===== src/rtl/button_encoder.sv =====
// Button command encoder: synchronizes and debounces three raw buttons,
// queues presses one deep per button, and issues one-cycle command codes
// to a counter, waiting for its acknowledge between commands.
module button_encoder #(
  parameter int DEBOUNCE_CYCLES = 20,
  parameter int ACK_TIMEOUT     = 4
) (
  input  logic       clk,
  input  logic       rst_n,
  input  logic       btn_min,
  input  logic       btn_sec0,
  input  logic       btn_rst,
  input  logic       encoder_reset,
  output logic [1:0] operation,
  output logic       busy,
  output logic       ack_error
);

  localparam int DB_W = $clog2(DEBOUNCE_CYCLES + 1);
  localparam int TO_W = $clog2(ACK_TIMEOUT + 1);

  localparam logic [DB_W-1:0] DB_LAST = DB_W'(DEBOUNCE_CYCLES - 1);
  localparam logic [TO_W-1:0] TO_LAST = TO_W'(ACK_TIMEOUT - 1);

  // Button vector order: bit 0 = sec0, bit 1 = min, bit 2 = rst.
  localparam int B_SEC0 = 0;
  localparam int B_MIN  = 1;
  localparam int B_RST  = 2;

  typedef enum logic [1:0] {
    IDLE,
    ISSUE,
    WAIT_ACK,
    WAIT_LOW
  } state_t;

  logic [2:0]      raw;
  logic [2:0]      sync1;
  logic [2:0]      sync2;
  logic [2:0]      level;
  logic [2:0]      rise;
  logic [2:0]      pending;
  logic [2:0]      pend_clr;
  logic [DB_W-1:0] db_cnt [3];

  state_t          state;
  state_t          state_next;
  logic [1:0]      cmd;
  logic [1:0]      cmd_next;
  logic [TO_W-1:0] ack_cnt;
  logic            timeout;

  assign raw = {btn_rst, btn_min, btn_sec0};

  // Two-flop synchronizer on every raw button.
  always_ff @(posedge clk) begin
    // NOTE: reset is sampled on the clock edge here, so it lives inside the
    // clocked branch rather than in the sensitivity list.
    if (!rst_n) begin
      sync1 <= '0;
      sync2 <= '0;
    end else begin
      // NOTE: non-blocking assignments let sync2 take the old sync1, which is
      // what makes this a two-stage shift rather than a single wire.
      sync1 <= raw;
      sync2 <= sync1;
    end
  end

  // A debounced level rises when its last required differing sample arrives.
  always_comb begin
    // NOTE: every bit gets a value before the loop so no latch can be inferred.
    rise = '0;
    for (int i = 0; i < 3; i++) begin
      rise[i] = sync2[i] && !level[i] && (db_cnt[i] == DB_LAST);
    end
  end

  // Per-button debounce: count consecutive disagreeing samples, clear on agreement.
  always_ff @(posedge clk) begin
    if (!rst_n) begin
      level <= '0;
      // NOTE: the counters are a small array of flops, not a RAM, so clearing
      // them element by element in reset is cheap and intended.
      for (int i = 0; i < 3; i++) db_cnt[i] <= '0;
    end else begin
      for (int i = 0; i < 3; i++) begin
        if (sync2[i] != level[i]) begin
          if (db_cnt[i] == DB_LAST) begin
            level[i]  <= sync2[i];
            db_cnt[i] <= '0;
          end else begin
            db_cnt[i] <= db_cnt[i] + 1'b1;
          end
        end else begin
          db_cnt[i] <= '0;
        end
      end
    end
  end

  // Pending press queue: a new rise wins over a clear in the same cycle.
  always_ff @(posedge clk) begin
    if (!rst_n) pending <= '0;
    else        pending <= (pending & ~pend_clr) | rise;
  end

  // Command FSM next-state, selection and output decode.
  always_comb begin
    state_next = state;
    cmd_next   = cmd;
    pend_clr   = '0;
    timeout    = 1'b0;
    operation  = 2'b00;
    unique case (state)
      IDLE: begin
        if ((|pending) && !encoder_reset) begin
          state_next = ISSUE;
          if (pending[B_RST]) begin
            cmd_next = 2'b11;
            pend_clr = 3'b111;  // a clock reset makes queued edits moot
          end else if (pending[B_MIN]) begin
            cmd_next = 2'b10;
            pend_clr[B_MIN] = 1'b1;
          end else begin
            cmd_next = 2'b01;
            pend_clr[B_SEC0] = 1'b1;
          end
        end
      end
      ISSUE: begin
        operation  = cmd;
        state_next = WAIT_ACK;
      end
      WAIT_ACK: begin
        if (encoder_reset) begin
          state_next = WAIT_LOW;
        end else if (ack_cnt == TO_LAST) begin
          timeout    = 1'b1;
          state_next = IDLE;
        end
      end
      WAIT_LOW: begin
        if (!encoder_reset) state_next = IDLE;
      end
      default: state_next = IDLE;
    endcase
  end

  // FSM state, latched command, acknowledge timer and sticky error flag.
  always_ff @(posedge clk) begin
    if (!rst_n) begin
      state     <= IDLE;
      cmd       <= 2'b00;
      ack_cnt   <= '0;
      ack_error <= 1'b0;
    end else begin
      state <= state_next;
      cmd   <= cmd_next;
      if (state == WAIT_ACK) ack_cnt <= ack_cnt + 1'b1;
      else                   ack_cnt <= '0;
      if (timeout) ack_error <= 1'b1;
    end
  end

  assign busy = (state != IDLE);

endmodule


===== config.mk =====
export PLATFORM = ihp-sg13g2
export DESIGN_NAME = button_encoder
export DESIGN_NICKNAME = d
export VERILOG_FILES = /design/src/rtl/button_encoder.sv
export SDC_FILE = /design/constraint.sdc
export NUM_CORES = 1
export LEC_CHECK = 0
export BUFFER_PORTS_ARGS = -buffer_cell sg13g2_buf_4
export CORE_MARGIN = 20
export CORE_UTILIZATION = 59
export CTS_CLUSTER_DIAMETER = 60
export DETAILED_ROUTE_END_ITERATION = 10
export PLACE_DENSITY = 0.91
export SLEW_MARGIN = 30
export SYNTH_ARGS = -nofsm -noshare
export SYNTH_HDL_FRONTEND = slang
export SYNTH_SLANG_ARGS = --single-unit

===== constraint.sdc =====
create_clock -name clk -period 1 [get_ports clk]
set_input_delay 0.2 -clock clk [delete_from_list [all_inputs] [get_ports clk]]
set_output_delay 0.2 -clock clk [all_outputs]
set_load 0.01 [all_outputs]

# ---- Word-level counts from Yosys, hierarchy flattened
# Memories as Yosys holds them, arrays and structs flattened.
# Cells that the tools add are included.
dict set report word_totals {
  reg_bits 20
  wordCells 120
  output_inout_bits 4
  input_bits 6
  mem_count 1
  ram_bits 15
}
# name depth word_bits read_ports rd_ports_with_merged_regs wr line
set memory_table {}
lappend memory_table {db_cnt 3 5 3 0 3 44} ;# logic [DB_W-1:0] db_cnt [3];
dict set report classes {
  n_reduce_logical 20
  bitwise 12
  n_addsub 4
  n_mux 60
  eq_ne 13
}
# cell n
set ops {}
lappend ops {{$mux W5} 9}
lappend ops {{$mux W1} 40}
lappend ops {{$mux W2} 8}
lappend ops {{$add A5 B1 Y5 const B} 3}
lappend ops {{$eq A5 B5 Y1 const B} 3}
lappend ops {{$reduce_and A2 Y1} 5}
lappend ops {{$or A1 B1 Y1} 9}
lappend ops {{$pmux W2 S4} 1}
lappend ops {{$logic_and A1 B1 Y1} 7}
lappend ops {{$mux W3} 2}
lappend ops {{$eq A2 B2 Y1 const B} 2}
lappend ops {{$logic_not A1 Y1} 4}
lappend ops {{$ne A2 B2 Y1 const B} 2}
lappend ops {{$add A3 B1 Y3 const B} 1}
lappend ops {{$and A3 B3 Y3} 1}
lappend ops {{$eq A3 B2 Y1 const B} 1}
lappend ops {{$ne A1 B1 Y1} 3}
lappend ops {{$ne A3 B3 Y1 const B} 1}
lappend ops {{$not A3 Y3} 1}
lappend ops {{$or A3 B3 Y3} 1}
lappend ops {{$reduce_and A3 Y1} 1}
lappend ops {{$reduce_or A3 Y1} 1}
lappend ops {{$eq A2 B1 Y1 const B} 1}
lappend ops {{$logic_not A2 Y1} 1}
lappend ops {{$reduce_bool A2 Y1} 1}

# ---- Longest topological paths before layout
# Gate-level depths: netlist of the first run.
dict set report logic_depth {
  ltp_word 8
  depth_mapped 4
  ltp_nobuf 3
}

# ---- Worst setup path before layout of the first run
# OpenSTA, ideal clock, no wires.
dict set report synth_path {
  path_kind {reg-to-reg}
  startpoint {mem db_cnt[1][0] (netlist name)}
  endpoint {reg level[1]}
  required_time_ns 0.878
  arrival_ns 0.590
  setup_time_ns 0.122
  period_less_slack_ns 0.711
  slack_ns 0.289
  path_buffers 0
  path_stages_with_launch 4
  path_cell_list {dfrbpq_1 -> nand2_2 -> nor4_2 -> mux2_1}
}
# item line
set synth_rtl {}
lappend synth_rtl {{start: declaration} 44}
lappend synth_rtl {{end signal: indexed assignment} 90} ;# level[i] <= sync2[i];
lappend synth_rtl {{end: declaration} 40} ;# logic [2:0] level;

# ---- Final worst setup path of the first run
dict set report layout_path {
  startpoint {reg state[0]}
  endpoint {out operation[0]}
}
dict set report layout_between {
  elab_chain_cells 2
}
# item line
set layout_lines {}
lappend layout_lines {{start: declaration} 46} ;# state_t state;
lappend layout_lines {{start signal: assignment} 158} ;# state <= state_next;
lappend layout_lines {{$eq A2 B1 Y1} 115} ;# unique case (state)
lappend layout_lines {{$mux W2} 115}
lappend layout_lines {{end: declaration} 14} ;# output logic [1:0] operation,
# Every way passes these cells.

==> results of run 1 <==
power groups by stage:
stage	Clock (mW)	Combinational, mW	Sequential [mW]
4_1_cts	0.686	0.0623	1.91
6_report	0.665	0.0648	1.91
3_3_place_gp	0	0.0599	1.93
2_1_floorplan	0	0.0508	1.93
5_1_grt	0.751	0.0735	1.91
3_5_place_dp	0	0.0620	1.93
logic make-up (layout without fill, tap and decap cells):
| logic type | count (synthesis) | count (layout) | synth area share |
|---|---|---|---|
| flops | 35 | 35 | 0.548 |
| mux | 3 | 3 | 0.0174 |
| compound gates | 23 | 23 | 0.0806 |
| buf+inv | 9 | 36 | 0.0336 |
| other cells | 1 | 35 | 0.00232 |
| xor+xnor | 13 | 13 | 0.0603 |
| simple gates | 86 | 86 | 0.258 |
worst max-delay path by stage:
stage,slack [ns],endpoint
after floorplan,0.29,level[1]
after global placement,0.23,db_cnt[1][2]
after detailed placement,0.18,pending[0]
after CTS,0.04,operation[0]
after global routing,-0.003,operation[1]
final,0.07,operation[0]
final cells by class:
cell class                      instances  share of cell area
Clock buffer                            9              0.0357
Clock inverter                          5             0.00745
Inverter                                6             0.00943
Multi-Input combinational cell        125               0.357
Sequential cell                        35               0.470
Tie cell                               35              0.0695
Timing Repair Buffer                   16              0.0501
layer usage:
metal / wire [µm] / vias to the layer above / part of all wire / track usage
Metal1: - / 680 / - / -
Metal2: 2350 / 537 / 0.55 / 0.142
Metal3: 1750 / 41 / 0.41 / 0.0744
Metal4: 199 / 0 / 0.046 / 0.00424
Metal5: 0 / - / 0 / 0
registers in the layout (all words and copies together), names as in the netlist:
name,count
db_cnt,15
ack_cnt,3
ack_error,1
pending,3
state,2
sync1,3
sync2,3
cmd,2
level,3
layout by cell type, fill, tap and decap left out, types with 3 or more instances in the layout:
| cell | count |
|---|---|
| sg13g2_dfrbpq_1 | 33 |
| sg13g2_nor2_1 | 14 |
| sg13g2_a21oi_1 | 6 |
| sg13g2_nand3_1 | 3 |
| sg13g2_xor2_1 | 6 |
| sg13g2_buf_4 | 18 |
| sg13g2_nand2b_1 | 17 |
| sg13g2_nand2_1 | 13 |
| sg13g2_o21ai_1 | 7 |
| sg13g2_buf_1 | 6 |
| sg13g2_and2_1 | 17 |
| sg13g2_a221oi_1 | 4 |
| sg13g2_nor3_1 | 4 |
| sg13g2_inv_1 | 10 |
| sg13g2_xnor2_1 | 7 |
| sg13g2_nor3_2 | 3 |
| sg13g2_a21o_1 | 6 |
| sg13g2_and3_1 | 5 |
| sg13g2_tiehi | 35 |
| sg13g2_mux2_1 | 3 |
per-stage QoR:
step	power, mW	cell area [µm²]
2_1_floorplan	1.98	3380
3_3_place_gp	1.99	3470
3_5_place_dp	2.00	3470
4_1_cts	2.66	3640
5_1_grt	2.74	3650
6_report	2.64	3650
what timing repair did:
item,4_1_cts,5_1_grt
setup buffers,0,2
resized for setup,2,1
endpoints found under the setup margin,2,2
pin swaps,0,1
==> flow_results.xml, run 1 <==
<?xml version="1.0" encoding="UTF-8"?>
<metrics>
  <group name="die">
    <metric name="floorplan.initialDensity" unit="">0.635</metric>
    <metric name="die-height" unit="µm">113</metric>
    <metric name="top_level_ports" unit="">10</metric>
    <metric name="tapcell.inserted" unit="">0</metric>
    <metric name="dieWidth" unit="µm">113</metric>
    <metric name="design.die.area" unit="µm²">12700</metric>
    <metric name="coreArea" unit="µm²">4930</metric>
    <metric name="std_cell_rows" unit="">18</metric>
  </group>
  <group name="global_routing">
    <metric name="pin_count_of_the_biggest_net_entering_global_routing" unit="">9</metric>
    <metric name="grt_pass1_vias" unit="">1263</metric>
    <metric name="grt_pass1_wl" unit="µm">7260</metric>
    <metric name="antenna_found_initial" unit="">0</metric>
    <metric name="grt_overflow_total" unit="">0</metric>
    <metric name="global_route_total_usage_across_every_layer" unit="">0.0527</metric>
  </group>
  <group name="critical_path">
    <metric name="worst-r2r-setup-slack" unit="ns">0.17</metric>
    <metric name="r2r-start" unit="">db_cnt[0][0]</metric>
    <metric name="crit_path_max_incr_delay" unit="ns">0.20</metric>
    <metric name="cp_data_arrival_time" unit="ns">0.73</metric>
    <metric name="cp.required" unit="ns">0.80</metric>
    <metric name="critical_path_stages" unit="">3</metric>
    <metric name="critPathTopFamily" unit="">simple AND/OR/NAND/NOR gates</metric>
    <metric name="worst-r2r-cell-count" unit="">3</metric>
    <metric name="critPathCaptureType" unit="">output port</metric>
    <metric name="crit_path_max_fanout" unit="">5</metric>
    <metric name="startpoint_type" unit="">flip-flop</metric>
    <metric name="worst_path_class_setup" unit="">reg2out</metric>
    <metric name="master_of_the_slowest_instance_on_the_critical_path" unit="">sg13g2_dfrbpq_2</metric>
    <metric name="worst-path-buf-inv" unit="">1</metric>
    <metric name="critPathLaunch" unit="">state[0]</metric>
    <metric name="crit-reg2reg-capture" unit="">pending[0]</metric>
    <metric name="crit_path_cell_trace" unit="">nor2b_2, and2_1, buf_4</metric>
  </group>
  <group name="sta">
    <metric name="fanout_violations" unit="">0</metric>
    <metric name="finalSetupViolCount" unit="">0</metric>
    <metric name="setup_tns" unit="ns">0</metric>
    <metric name="worst_tran_pin_value" unit="ns">0.189</metric>
    <metric name="final-hold-violation-count" unit="">0</metric>
    <metric name="final_max_slew_viol_count" unit="">0</metric>
    <metric name="relSlewSlack" unit="">0.925</metric>
    <metric name="achievable-frequency" unit="MHz">1070</metric>
    <metric name="setup_ws" unit="ns">0.0653</metric>
    <metric name="final_min_period_over_clock_period" unit="">0.935</metric>
    <metric name="layout_min_cycle_time" unit="ns">0.935</metric>
    <metric name="holdWs" unit="ns">0.132</metric>
    <metric name="finClkSkew" unit="ns">0.00304</metric>
  </group>
  <group name="route">
    <metric name="vias" unit="">1258</metric>
    <metric name="post-route-drc-count" unit="">0</metric>
    <metric name="drt_wl_total" unit="µm">4290</metric>
    <metric name="wl_per_cell" unit="µm">18.6</metric>
    <metric name="drtAntennaViolNets" unit="">0</metric>
    <metric name="drt_first_pass_iters" unit="">4</metric>
    <metric name="detail_route.iter0.violations" unit="">32</metric>
    <metric name="routed_via_density" unit="">5.45</metric>
  </group>
  <group name="synth">
    <metric name="ys_top_cells_by_count" unit="">sg13g2_dfrbpq_1 (35), sg13g2_and2_1 (17), sg13g2_nand2b_1 (17)</metric>
    <metric name="yosys.cell_types.count" unit="">28</metric>
    <metric name="synth_seq_area_share" unit="">0.548</metric>
    <metric name="post_synth.cell_area_avg" unit="µm²">18.4</metric>
    <metric name="post_synthesis_cell_area" unit="µm²">3130</metric>
    <metric name="most_used_flip_flop_cell_after_synthesis" unit="">sg13g2_dfrbpq_1</metric>
    <metric name="yosys_register_bits" unit="">35</metric>
    <metric name="synthDominantAreaCellType" unit="">sg13g2_dfrbpq_1</metric>
    <metric name="synth.most_common_cell" unit="">sg13g2_dfrbpq_1</metric>
    <metric name="yosys-top-cells-area" unit="">sg13g2_dfrbpq_1 (55%), sg13g2_and2_1 (4.9%), sg13g2_nand2b_1 (4.9%)</metric>
    <metric name="ys.warnings.count" unit="">1</metric>
    <metric name="postSynthCellCount" unit="">170</metric>
    <metric name="synthDominantCellAreaShare" unit="">0.548</metric>
  </group>
  <group name="placement">
    <metric name="detailed_place_hpwl" unit="µm">3290</metric>
    <metric name="worst_setup_slack_post_dpl" unit="ns">0.181</metric>
    <metric name="placement.io_buffers" unit="">9</metric>
    <metric name="gpl.final_weighted_congestion" unit="">0.496</metric>
    <metric name="numPlacedInstances" unit="">215</metric>
  </group>
  <group name="clock_network">
    <metric name="holdBufCountCts" unit="">0</metric>
    <metric name="clock_tree.root_cell" unit="">sg13g2_buf_4</metric>
    <metric name="clock_pin_slew_worst_setup_and_hold_paths" unit="ns">0.04</metric>
    <metric name="cts_tree" unit="">done</metric>
    <metric name="tritoncts_num_sinks" unit="">35</metric>
    <metric name="cts.path.max_buffers" unit="">2</metric>
    <metric name="deepest_level_of_the_cts_h_tree" unit="">3</metric>
    <metric name="cts_buffers" unit="">9</metric>
    <metric name="clkLatencyLatePin" unit="ns">0.22</metric>
  </group>
  <group name="min_path">
    <metric name="hold_path_origin" unit="">btn_rst</metric>
    <metric name="holdPathEnd" unit="">sync1[2]</metric>
    <metric name="min_path_type" unit="">in2reg</metric>
    <metric name="hold_path_depth" unit="">2</metric>
  </group>
  <group name="final_layout">
    <metric name="fillers" unit="">213</metric>
    <metric name="multi_input_area" unit="µm²">1310</metric>
    <metric name="post_layout_nonfiller_instances" unit="">231</metric>
    <metric name="layout.nets" unit="">234</metric>
    <metric name="num_antenna_cells" unit="">0</metric>
    <metric name="postLayoutCoreUtil" unit="">0.741</metric>
    <metric name="sequential_cell_area" unit="µm²">1720</metric>
    <metric name="syn_to_final_growth" unit="%">16.8</metric>
    <metric name="layout-drive-gt1-share" unit="">0.130</metric>
  </group>
  <group name="pwr">
    <metric name="switching_share_of_total_power" unit="">0.139</metric>
    <metric name="power_density" unit="nW/µm²">723</metric>
    <metric name="internal_power" unit="mW">2.27</metric>
    <metric name="power.switching" unit="µW">369</metric>
    <metric name="cellLeakagePower" unit="nW">99.2</metric>
    <metric name="p_comb_frac" unit="">0.025</metric>
    <metric name="clock_power_share" unit="">0.252</metric>
    <metric name="seqPwrFrac" unit="">0.724</metric>
    <metric name="vdd_drop_max" unit="mV">5.83</metric>
  </group>
  <group name="flow_run">
    <metric name="max_cap_violations" unit="">0</metric>
  </group>
  <group name="outcome">
    <metric name="status" unit="">finished clean</metric>
  </group>
</metrics>
Power figures use the tool's default switching activity.
==> inputs of run 2 (changes only) <==
Settings changed: HOLD_SLACK_MARGIN set to 0.15.
==> flow_results.xml, run 2 (synthesized netlist as in run 1, its figures left out) <==
<?xml version="1.0" encoding="UTF-8"?>
<metrics>
  <group name="placement">
    <metric name="placement.io_buffers" unit="">9</metric>
    <metric name="placement.cell_area" unit="µm²">3470</metric>
    <metric name="detailed_place_hpwl" unit="µm">3290</metric>
    <metric name="gpl.final_weighted_congestion" unit="">0.496</metric>
  </group>
  <group name="route">
    <metric name="wl_per_cell" unit="µm">18.7</metric>
    <metric name="detail_route.iter0.violations" unit="">44</metric>
    <metric name="metal3_wirelength_from_detailed_routing" unit="µm">1750</metric>
    <metric name="wl_metal4" unit="µm">161</metric>
    <metric name="drt_metal2_wl" unit="µm">2460</metric>
    <metric name="drt_first_pass_iters" unit="">4</metric>
    <metric name="routed_via_density" unit="">5.38</metric>
    <metric name="drtAntennaViolNets" unit="">0</metric>
    <metric name="post-route-drc-count" unit="">0</metric>
    <metric name="vias" unit="">1260</metric>
    <metric name="drt_wl_total" unit="µm">4380</metric>
    <metric name="top_signal_layer_used" unit="">Metal4</metric>
  </group>
  <group name="pwr">
    <metric name="clock_power_share" unit="">0.251</metric>
    <metric name="vdd_drop_max" unit="mV">5.83</metric>
    <metric name="power_density" unit="nW/µm²">716</metric>
    <metric name="switching_share_of_total_power" unit="">0.140</metric>
    <metric name="p_comb_frac" unit="">0.028</metric>
    <metric name="seqPwrFrac" unit="">0.721</metric>
    <metric name="internal_power" unit="mW">2.28</metric>
    <metric name="p_total" unit="mW">2.65</metric>
    <metric name="cellLeakagePower" unit="nW">97.7</metric>
    <metric name="power.switching" unit="µW">372</metric>
  </group>
  <group name="critical_path">
    <metric name="crit_path_max_fanout" unit="">5</metric>
    <metric name="crit_path_max_incr_delay" unit="ns">0.20</metric>
    <metric name="worst_path_class_setup" unit="">reg2out</metric>
    <metric name="worst-r2r-setup-slack" unit="ns">0.17</metric>
    <metric name="critPathCaptureType" unit="">output port</metric>
    <metric name="crit_path_cell_trace" unit="">nor2b_2, and2_1, buf_4</metric>
    <metric name="cp.required" unit="ns">0.80</metric>
    <metric name="master_of_the_slowest_instance_on_the_critical_path" unit="">sg13g2_dfrbpq_2</metric>
    <metric name="cp_data_arrival_time" unit="ns">0.73</metric>
    <metric name="startpoint_type" unit="">flip-flop</metric>
  </group>
  <group name="die">
    <metric name="design.die.area" unit="µm²">12700</metric>
    <metric name="floorplan.initialDensity" unit="">0.635</metric>
    <metric name="top_level_ports" unit="">10</metric>
    <metric name="coreArea" unit="µm²">4930</metric>
    <metric name="tapcell.inserted" unit="">0</metric>
    <metric name="dieWidth" unit="µm">113</metric>
    <metric name="die-height" unit="µm">113</metric>
    <metric name="std_cell_rows" unit="">18</metric>
  </group>
  <group name="sta">
    <metric name="layout_min_cycle_time" unit="ns">0.934</metric>
    <metric name="holdWs" unit="ns">0.182</metric>
    <metric name="fanout_violations" unit="">0</metric>
    <metric name="worst_tran_pin_value" unit="ns">0.191</metric>
    <metric name="finClkSkew" unit="ns">0.00336</metric>
    <metric name="achievable-frequency" unit="MHz">1070</metric>
    <metric name="final-hold-violation-count" unit="">0</metric>
    <metric name="finalSetupViolCount" unit="">0</metric>
    <metric name="final_min_period_over_clock_period" unit="">0.934</metric>
    <metric name="relSlewSlack" unit="">0.924</metric>
    <metric name="final_max_slew_viol_count" unit="">0</metric>
  </group>
  <group name="final_layout">
    <metric name="layout-drive-gt1-share" unit="">0.128</metric>
    <metric name="syn_to_final_growth" unit="%">18.3</metric>
    <metric name="largest_register_ffs" unit="">15</metric>
    <metric name="num_antenna_cells" unit="">0</metric>
    <metric name="layout.cells.most_common_list" unit="">sg13g2_tiehi (35), sg13g2_dfrbpq_1 (33), sg13g2_buf_4 (18)</metric>
    <metric name="layout.cells.most_common" unit="">sg13g2_tiehi</metric>
    <metric name="regMostFlops" unit="">db_cnt</metric>
    <metric name="final_area" unit="µm²">3700</metric>
    <metric name="layout.nets" unit="">237</metric>
  </group>
  <group name="clock_network">
    <metric name="cts.path.max_buffers" unit="">2</metric>
    <metric name="cts_buffers" unit="">9</metric>
    <metric name="clkLatencyLatePin" unit="ns">0.22</metric>
    <metric name="cts_tree" unit="">done</metric>
    <metric name="deepest_level_of_the_cts_h_tree" unit="">3</metric>
    <metric name="clock_tree.root_cell" unit="">sg13g2_buf_4</metric>
    <metric name="clock_pin_slew_worst_setup_and_hold_paths" unit="ns">0.04</metric>
    <metric name="tritoncts_num_sinks" unit="">35</metric>
  </group>
  <group name="global_routing">
    <metric name="grt_pass1_wl" unit="µm">7370</metric>
    <metric name="antenna_found_initial" unit="">0</metric>
    <metric name="global_route_total_usage_across_every_layer" unit="">0.0536</metric>
    <metric name="grt_overflow_total" unit="">0</metric>
    <metric name="pin_count_of_the_biggest_net_entering_global_routing" unit="">9</metric>
    <metric name="grt_pass1_vias" unit="">1280</metric>
  </group>
  <group name="min_path">
    <metric name="min_path_type" unit="">in2reg</metric>
  </group>
  <group name="outcome">
    <metric name="status" unit="">finished clean</metric>
  </group>
  <group name="flow_run">
    <metric name="max_cap_violations" unit="">0</metric>
  </group>
</metrics>
run 2: cell count changes in the layout (fill, tap and decap cells not counted), sizes merged:
cell | before | now
dlygate4sd3 | 0 | 3
run 2: worst paths after layout:
kind                            cells after the start      endpoint           from
worst max-delay path                                3  operation[0]       state[0]
worst min-delay path                                3      state[0]  encoder_reset
worst max register to register                      3    pending[0]   db_cnt[0][0]
worst min register to register                      1      sync2[1]       sync1[1]
run 2: per-layer routing:
metal / GRT usage / vias to the layer above
Metal1: - / 686
Metal4: 0.00424 / 0
Metal2: 0.146 / 538
Metal3: 0.0739 / 36
Metal5: 0 / -
run 2: power groups by stage:
stage	logic, mW	registers [mW]	clock network [mW]
2_1_floorplan	0.0508	1.93	0
3_3_place_gp	0.0599	1.93	0
3_5_place_dp	0.0620	1.93	0
4_1_cts	0.0697	1.91	0.686
5_1_grt	0.0821	1.91	0.751
6_report	0.0735	1.91	0.667
run 2: what timing repair did:
action                     4_1_cts  5_1_grt
cloned                           0        0
setup endpoints to repair        2        2
hold endpoints to repair         3        0
hold buffers                     3        0
pin swaps                        0        1
gates resized for setup          2        1
setup buffers                    0        2
run 2: area by class of cell:
class,count,area (µm²)
inverter,6,34.5
clock buffer,9,131
multi-input combinational,125,1310
fill,208,1230
sequential,35,1720
clock inverter,5,27.2
timing repair buffer,19,232
tie,35,254
run 2: worst max-delay path, delay by kind of cell, from the launching register on:
kind,cells,cell delay [ns]
and+or+nand+nor,2,0.22
buffers and inverters,1,0.09
DFF,1,0.20
run 2: through the flow:
stage	TNS, ns	std cells	utilization	setup WS (ns)
3_3_place_gp	0	215	0.705	0.225
5_1_grt	-0.00310	234	0.751	-0.00310
2_1_floorplan	0	204	-	0.289
3_5_place_dp	0	215	0.705	0.181
6_report	0	234	0.751	0.0657
4_1_cts	0	232	0.748	0.0389
==> inputs of run 3 (changes only) <==
Settings changed: ABC_AREA set to 1, CORE_UTILIZATION 59 to 60, CTS_BUF_LIST set to sg13g2_buf_4 sg13g2_buf_8, PLACE_DENSITY 0.91 to 0.92.
==> flow_results.xml, run 3 <==
<?xml version="1.0" encoding="UTF-8"?>
<metrics>
  <group name="pwr">
    <metric name="internal_power" unit="mW">2.39</metric>
    <metric name="p_total" unit="mW">2.88</metric>
    <metric name="clock_power_share" unit="">0.230</metric>
    <metric name="p_comb_frac" unit="">0.076</metric>
    <metric name="vdd_drop_max" unit="mV">3.92</metric>
    <metric name="seqPwrFrac" unit="">0.694</metric>
    <metric name="switching_share_of_total_power" unit="">0.169</metric>
    <metric name="cellLeakagePower" unit="nW">76.5</metric>
    <metric name="power_density" unit="nW/µm²">835</metric>
    <metric name="power.switching" unit="µW">487</metric>
  </group>
  <group name="critical_path">
    <metric name="crit_path_max_incr_delay" unit="ns">0.28</metric>
    <metric name="crit_path_cell_trace" unit="">and3_1, buf_4</metric>
    <metric name="r2r-start" unit="">state[0]</metric>
    <metric name="critPathCaptureType" unit="">output port</metric>
    <metric name="critPathLaunch" unit="">state[0]</metric>
    <metric name="worst_path_class_setup" unit="">reg2out</metric>
    <metric name="startpoint_type" unit="">flip-flop</metric>
    <metric name="master_of_the_slowest_instance_on_the_critical_path" unit="">sg13g2_dfrbpq_1</metric>
    <metric name="crit_path_max_fanout" unit="">8</metric>
    <metric name="cp.required" unit="ns">0.80</metric>
    <metric name="cp_data_arrival_time" unit="ns">0.76</metric>
  </group>
  <group name="sta">
    <metric name="achievable-frequency" unit="MHz">1050</metric>
    <metric name="holdWs" unit="ns">0.182</metric>
    <metric name="finalSetupViolCount" unit="">0</metric>
    <metric name="layout_min_cycle_time" unit="ns">0.956</metric>
    <metric name="setup_tns" unit="ns">0</metric>
    <metric name="fanout_violations" unit="">0</metric>
    <metric name="final-hold-violation-count" unit="">0</metric>
    <metric name="final_max_slew_viol_count" unit="">0</metric>
    <metric name="finClkSkew" unit="ns">0.00789</metric>
    <metric name="final_min_period_over_clock_period" unit="">0.956</metric>
    <metric name="setup_ws" unit="ns">0.0444</metric>
    <metric name="worst_tran_pin_value" unit="ns">0.217</metric>
    <metric name="rsz_0062_raised_after_global_routing" unit="">yes</metric>
    <metric name="relSlewSlack" unit="">0.914</metric>
  </group>
  <group name="route">
    <metric name="wl_metal4" unit="µm">131</metric>
    <metric name="drtAntennaViolNets" unit="">0</metric>
    <metric name="drt_first_pass_iters" unit="">4</metric>
    <metric name="detail_route.iter0.violations" unit="">99</metric>
    <metric name="post-route-drc-count" unit="">0</metric>
    <metric name="vias" unit="">1276</metric>
    <metric name="drt_metal2_wl" unit="µm">2630</metric>
    <metric name="metal3_wirelength_from_detailed_routing" unit="µm">1520</metric>
    <metric name="routed_via_density" unit="">5.38</metric>
    <metric name="wl_per_cell" unit="µm">18.1</metric>
    <metric name="drt_wl_total" unit="µm">4280</metric>
  </group>
  <group name="die">
    <metric name="coreArea" unit="µm²">4380</metric>
    <metric name="dieWidth" unit="µm">109</metric>
    <metric name="top_level_ports" unit="">10</metric>
    <metric name="design.die.area" unit="µm²">11800</metric>
    <metric name="std_cell_rows" unit="">17</metric>
    <metric name="die-height" unit="µm">109</metric>
    <metric name="tapcell.inserted" unit="">0</metric>
    <metric name="floorplan.initialDensity" unit="">0.647</metric>
  </group>
  <group name="final_layout">
    <metric name="fillers" unit="">171</metric>
    <metric name="layout-drive-gt1-share" unit="">0.105</metric>
    <metric name="num_antenna_cells" unit="">0</metric>
    <metric name="largest_register_ffs" unit="">15</metric>
    <metric name="regMostFlops" unit="">db_cnt</metric>
    <metric name="syn_to_final_growth" unit="%">21.6</metric>
    <metric name="post_layout_nonfiller_instances" unit="">237</metric>
    <metric name="layout.cells.most_common_list" unit="">sg13g2_dfrbpq_1 (35), sg13g2_tiehi (35), sg13g2_inv_1 (28), sg13g2_nand2_1 (28), sg13g2_nor2_1 (26)</metric>
    <metric name="layout.nets" unit="">240</metric>
  </group>
  <group name="synth">
    <metric name="yosys.cell_types.count" unit="">19</metric>
    <metric name="ys_top_cells_by_count" unit="">sg13g2_dfrbpq_1 (35), sg13g2_nand2_1 (29), sg13g2_nor2_1 (26)</metric>
    <metric name="yosys-top-cells-area" unit="">sg13g2_dfrbpq_1 (60%), sg13g2_nand2_1 (7.4%), sg13g2_nor2_1 (6.7%)</metric>
    <metric name="post_synthesis_cell_area" unit="µm²">2830</metric>
    <metric name="synthDominantAreaCellType" unit="">sg13g2_dfrbpq_1</metric>
    <metric name="yosys_register_bits" unit="">35</metric>
    <metric name="most_used_flip_flop_cell_after_synthesis" unit="">sg13g2_dfrbpq_1</metric>
    <metric name="postSynthCellCount" unit="">175</metric>
    <metric name="post_synth.cell_area_avg" unit="µm²">16.2</metric>
    <metric name="ys.warnings.count" unit="">1</metric>
    <metric name="synth_seq_area_share" unit="">0.605</metric>
    <metric name="synth.most_common_cell" unit="">sg13g2_dfrbpq_1</metric>
    <metric name="synthDominantCellAreaShare" unit="">0.605</metric>
  </group>
  <group name="clock_network">
    <metric name="tritoncts_num_sinks" unit="">35</metric>
    <metric name="clock_tree.root_cell" unit="">sg13g2_buf_4</metric>
    <metric name="cts_buffers" unit="">9</metric>
    <metric name="clkLatencyLatePin" unit="ns">0.22</metric>
    <metric name="clock_pin_slew_worst_setup_and_hold_paths" unit="ns">0.04</metric>
    <metric name="deepest_level_of_the_cts_h_tree" unit="">3</metric>
    <metric name="cts.path.max_buffers" unit="">2</metric>
    <metric name="cts_tree" unit="">done</metric>
  </group>
  <group name="placement">
    <metric name="detailed_place_hpwl" unit="µm">3270</metric>
    <metric name="numPlacedInstances" unit="">219</metric>
    <metric name="placement.io_buffers" unit="">9</metric>
    <metric name="gpl.final_weighted_congestion" unit="">0.486</metric>
    <metric name="worst_setup_slack_post_dpl" unit="ns">0.0761</metric>
  </group>
  <group name="global_routing">
    <metric name="grt_pass1_vias" unit="">1178</metric>
    <metric name="grt_overflow_total" unit="">0</metric>
    <metric name="grt_pass1_wl" unit="µm">7140</metric>
    <metric name="pin_count_of_the_biggest_net_entering_global_routing" unit="">9</metric>
    <metric name="antenna_found_initial" unit="">0</metric>
    <metric name="global_route_total_usage_across_every_layer" unit="">0.0539</metric>
  </group>
  <group name="min_path">
    <metric name="min_path_type" unit="">in2reg</metric>
    <metric name="hold_path_origin" unit="">rst_n</metric>
  </group>
  <group name="flow_run">
    <metric name="max_cap_violations" unit="">0</metric>
  </group>
  <group name="outcome">
    <metric name="status" unit="">finished clean</metric>
  </group>
</metrics>
==> run 3: changes by cell type in the layout (fill, tap and decap cells not counted), moves of 7 or more <==
| cell | previous run | this run |
|---|---|---|
| sg13g2_inv_1 | 10 | 28 |
| sg13g2_and2_1 | 17 | 1 |
| sg13g2_nand2_1 | 13 | 28 |
| sg13g2_nand2b_1 | 17 | 4 |
| sg13g2_nor2_1 | 14 | 26 |
| sg13g2_nor3_1 | 4 | 16 |
| sg13g2_a21oi_1 | 6 | 14 |
| sg13g2_o21ai_1 | 7 | 0 |
| sg13g2_xnor2_1 | 7 | 0 |
==> run 3: per-layer routing <==
metal   track usage  share of wire  up-vias
Metal2        0.153           0.61      568
Metal1            -              -      667
Metal4            0          0.031        0
Metal5            0              0        -
Metal3       0.0732           0.35       41
==> run 3: what timing repair did <==
item                                   in CTS  in global routing
hold buffers                                3                  0
resized for setup                           0                  3
setup endpoints to repair                   0                  2
setup buffers                               0                  1
endpoints found under the hold margin       3                  0
==> run 3: critical path: cells and delay by family, from the launching register on <==
| kind | cells | cell delay [ns] |
|---|---|---|
| simple gates | 1 | 0.17 |
| buf+inv | 1 | 0.10 |
| flops | 1 | 0.28 |
==> run 3: power groups by stage <==
stage | combinational (mW) | clock, mW | sequential, mW
2_1_floorplan | 0.131 | 0 | 2.00
3_3_place_gp | 0.187 | 0 | 2.01
3_5_place_dp | 0.204 | 0 | 2.02
4_1_cts | 0.212 | 0.676 | 1.99
5_1_grt | 0.247 | 0.737 | 2.00
6_report | 0.219 | 0.661 | 2.00
==> run 3: layout make-up <==
class                      count  area (µm²)  area share
sequential                    35        1710       0.497
multi-input combinational    113         980       0.284
tie                           35         254      0.0737
timing repair buffer          15         201      0.0584
inverter                      25         140      0.0405
clock buffer                   9         131      0.0379
clock inverter                 5        27.2     0.00789
==> run 3: worst paths after layout <==
path,end,slack (ns),cells past startpoint
min,state[0],0.18,3
max,operation[0],0.04,2
min reg2reg,sync2[0],0.26,2
max reg2reg,cmd[1],0.06,5
==> run 3: cell families after synthesis <==
| family | synth area share |
|---|---|
| simple gates | 0.277 |
| flops | 0.605 |
| buf+inv | 0.0525 |
| compound gates | 0.0480 |
| xor+xnor | 0.0154 |
| other cells | 0.00256 |
==> run 3: metrics by stage <==
step	instance area [µm²]	utilization
detailed placement	3220	0.734
CTS	3420	0.782
finish	3450	0.787
global route	3450	0.787
floorplan	3080	-
global placement	3220	0.734
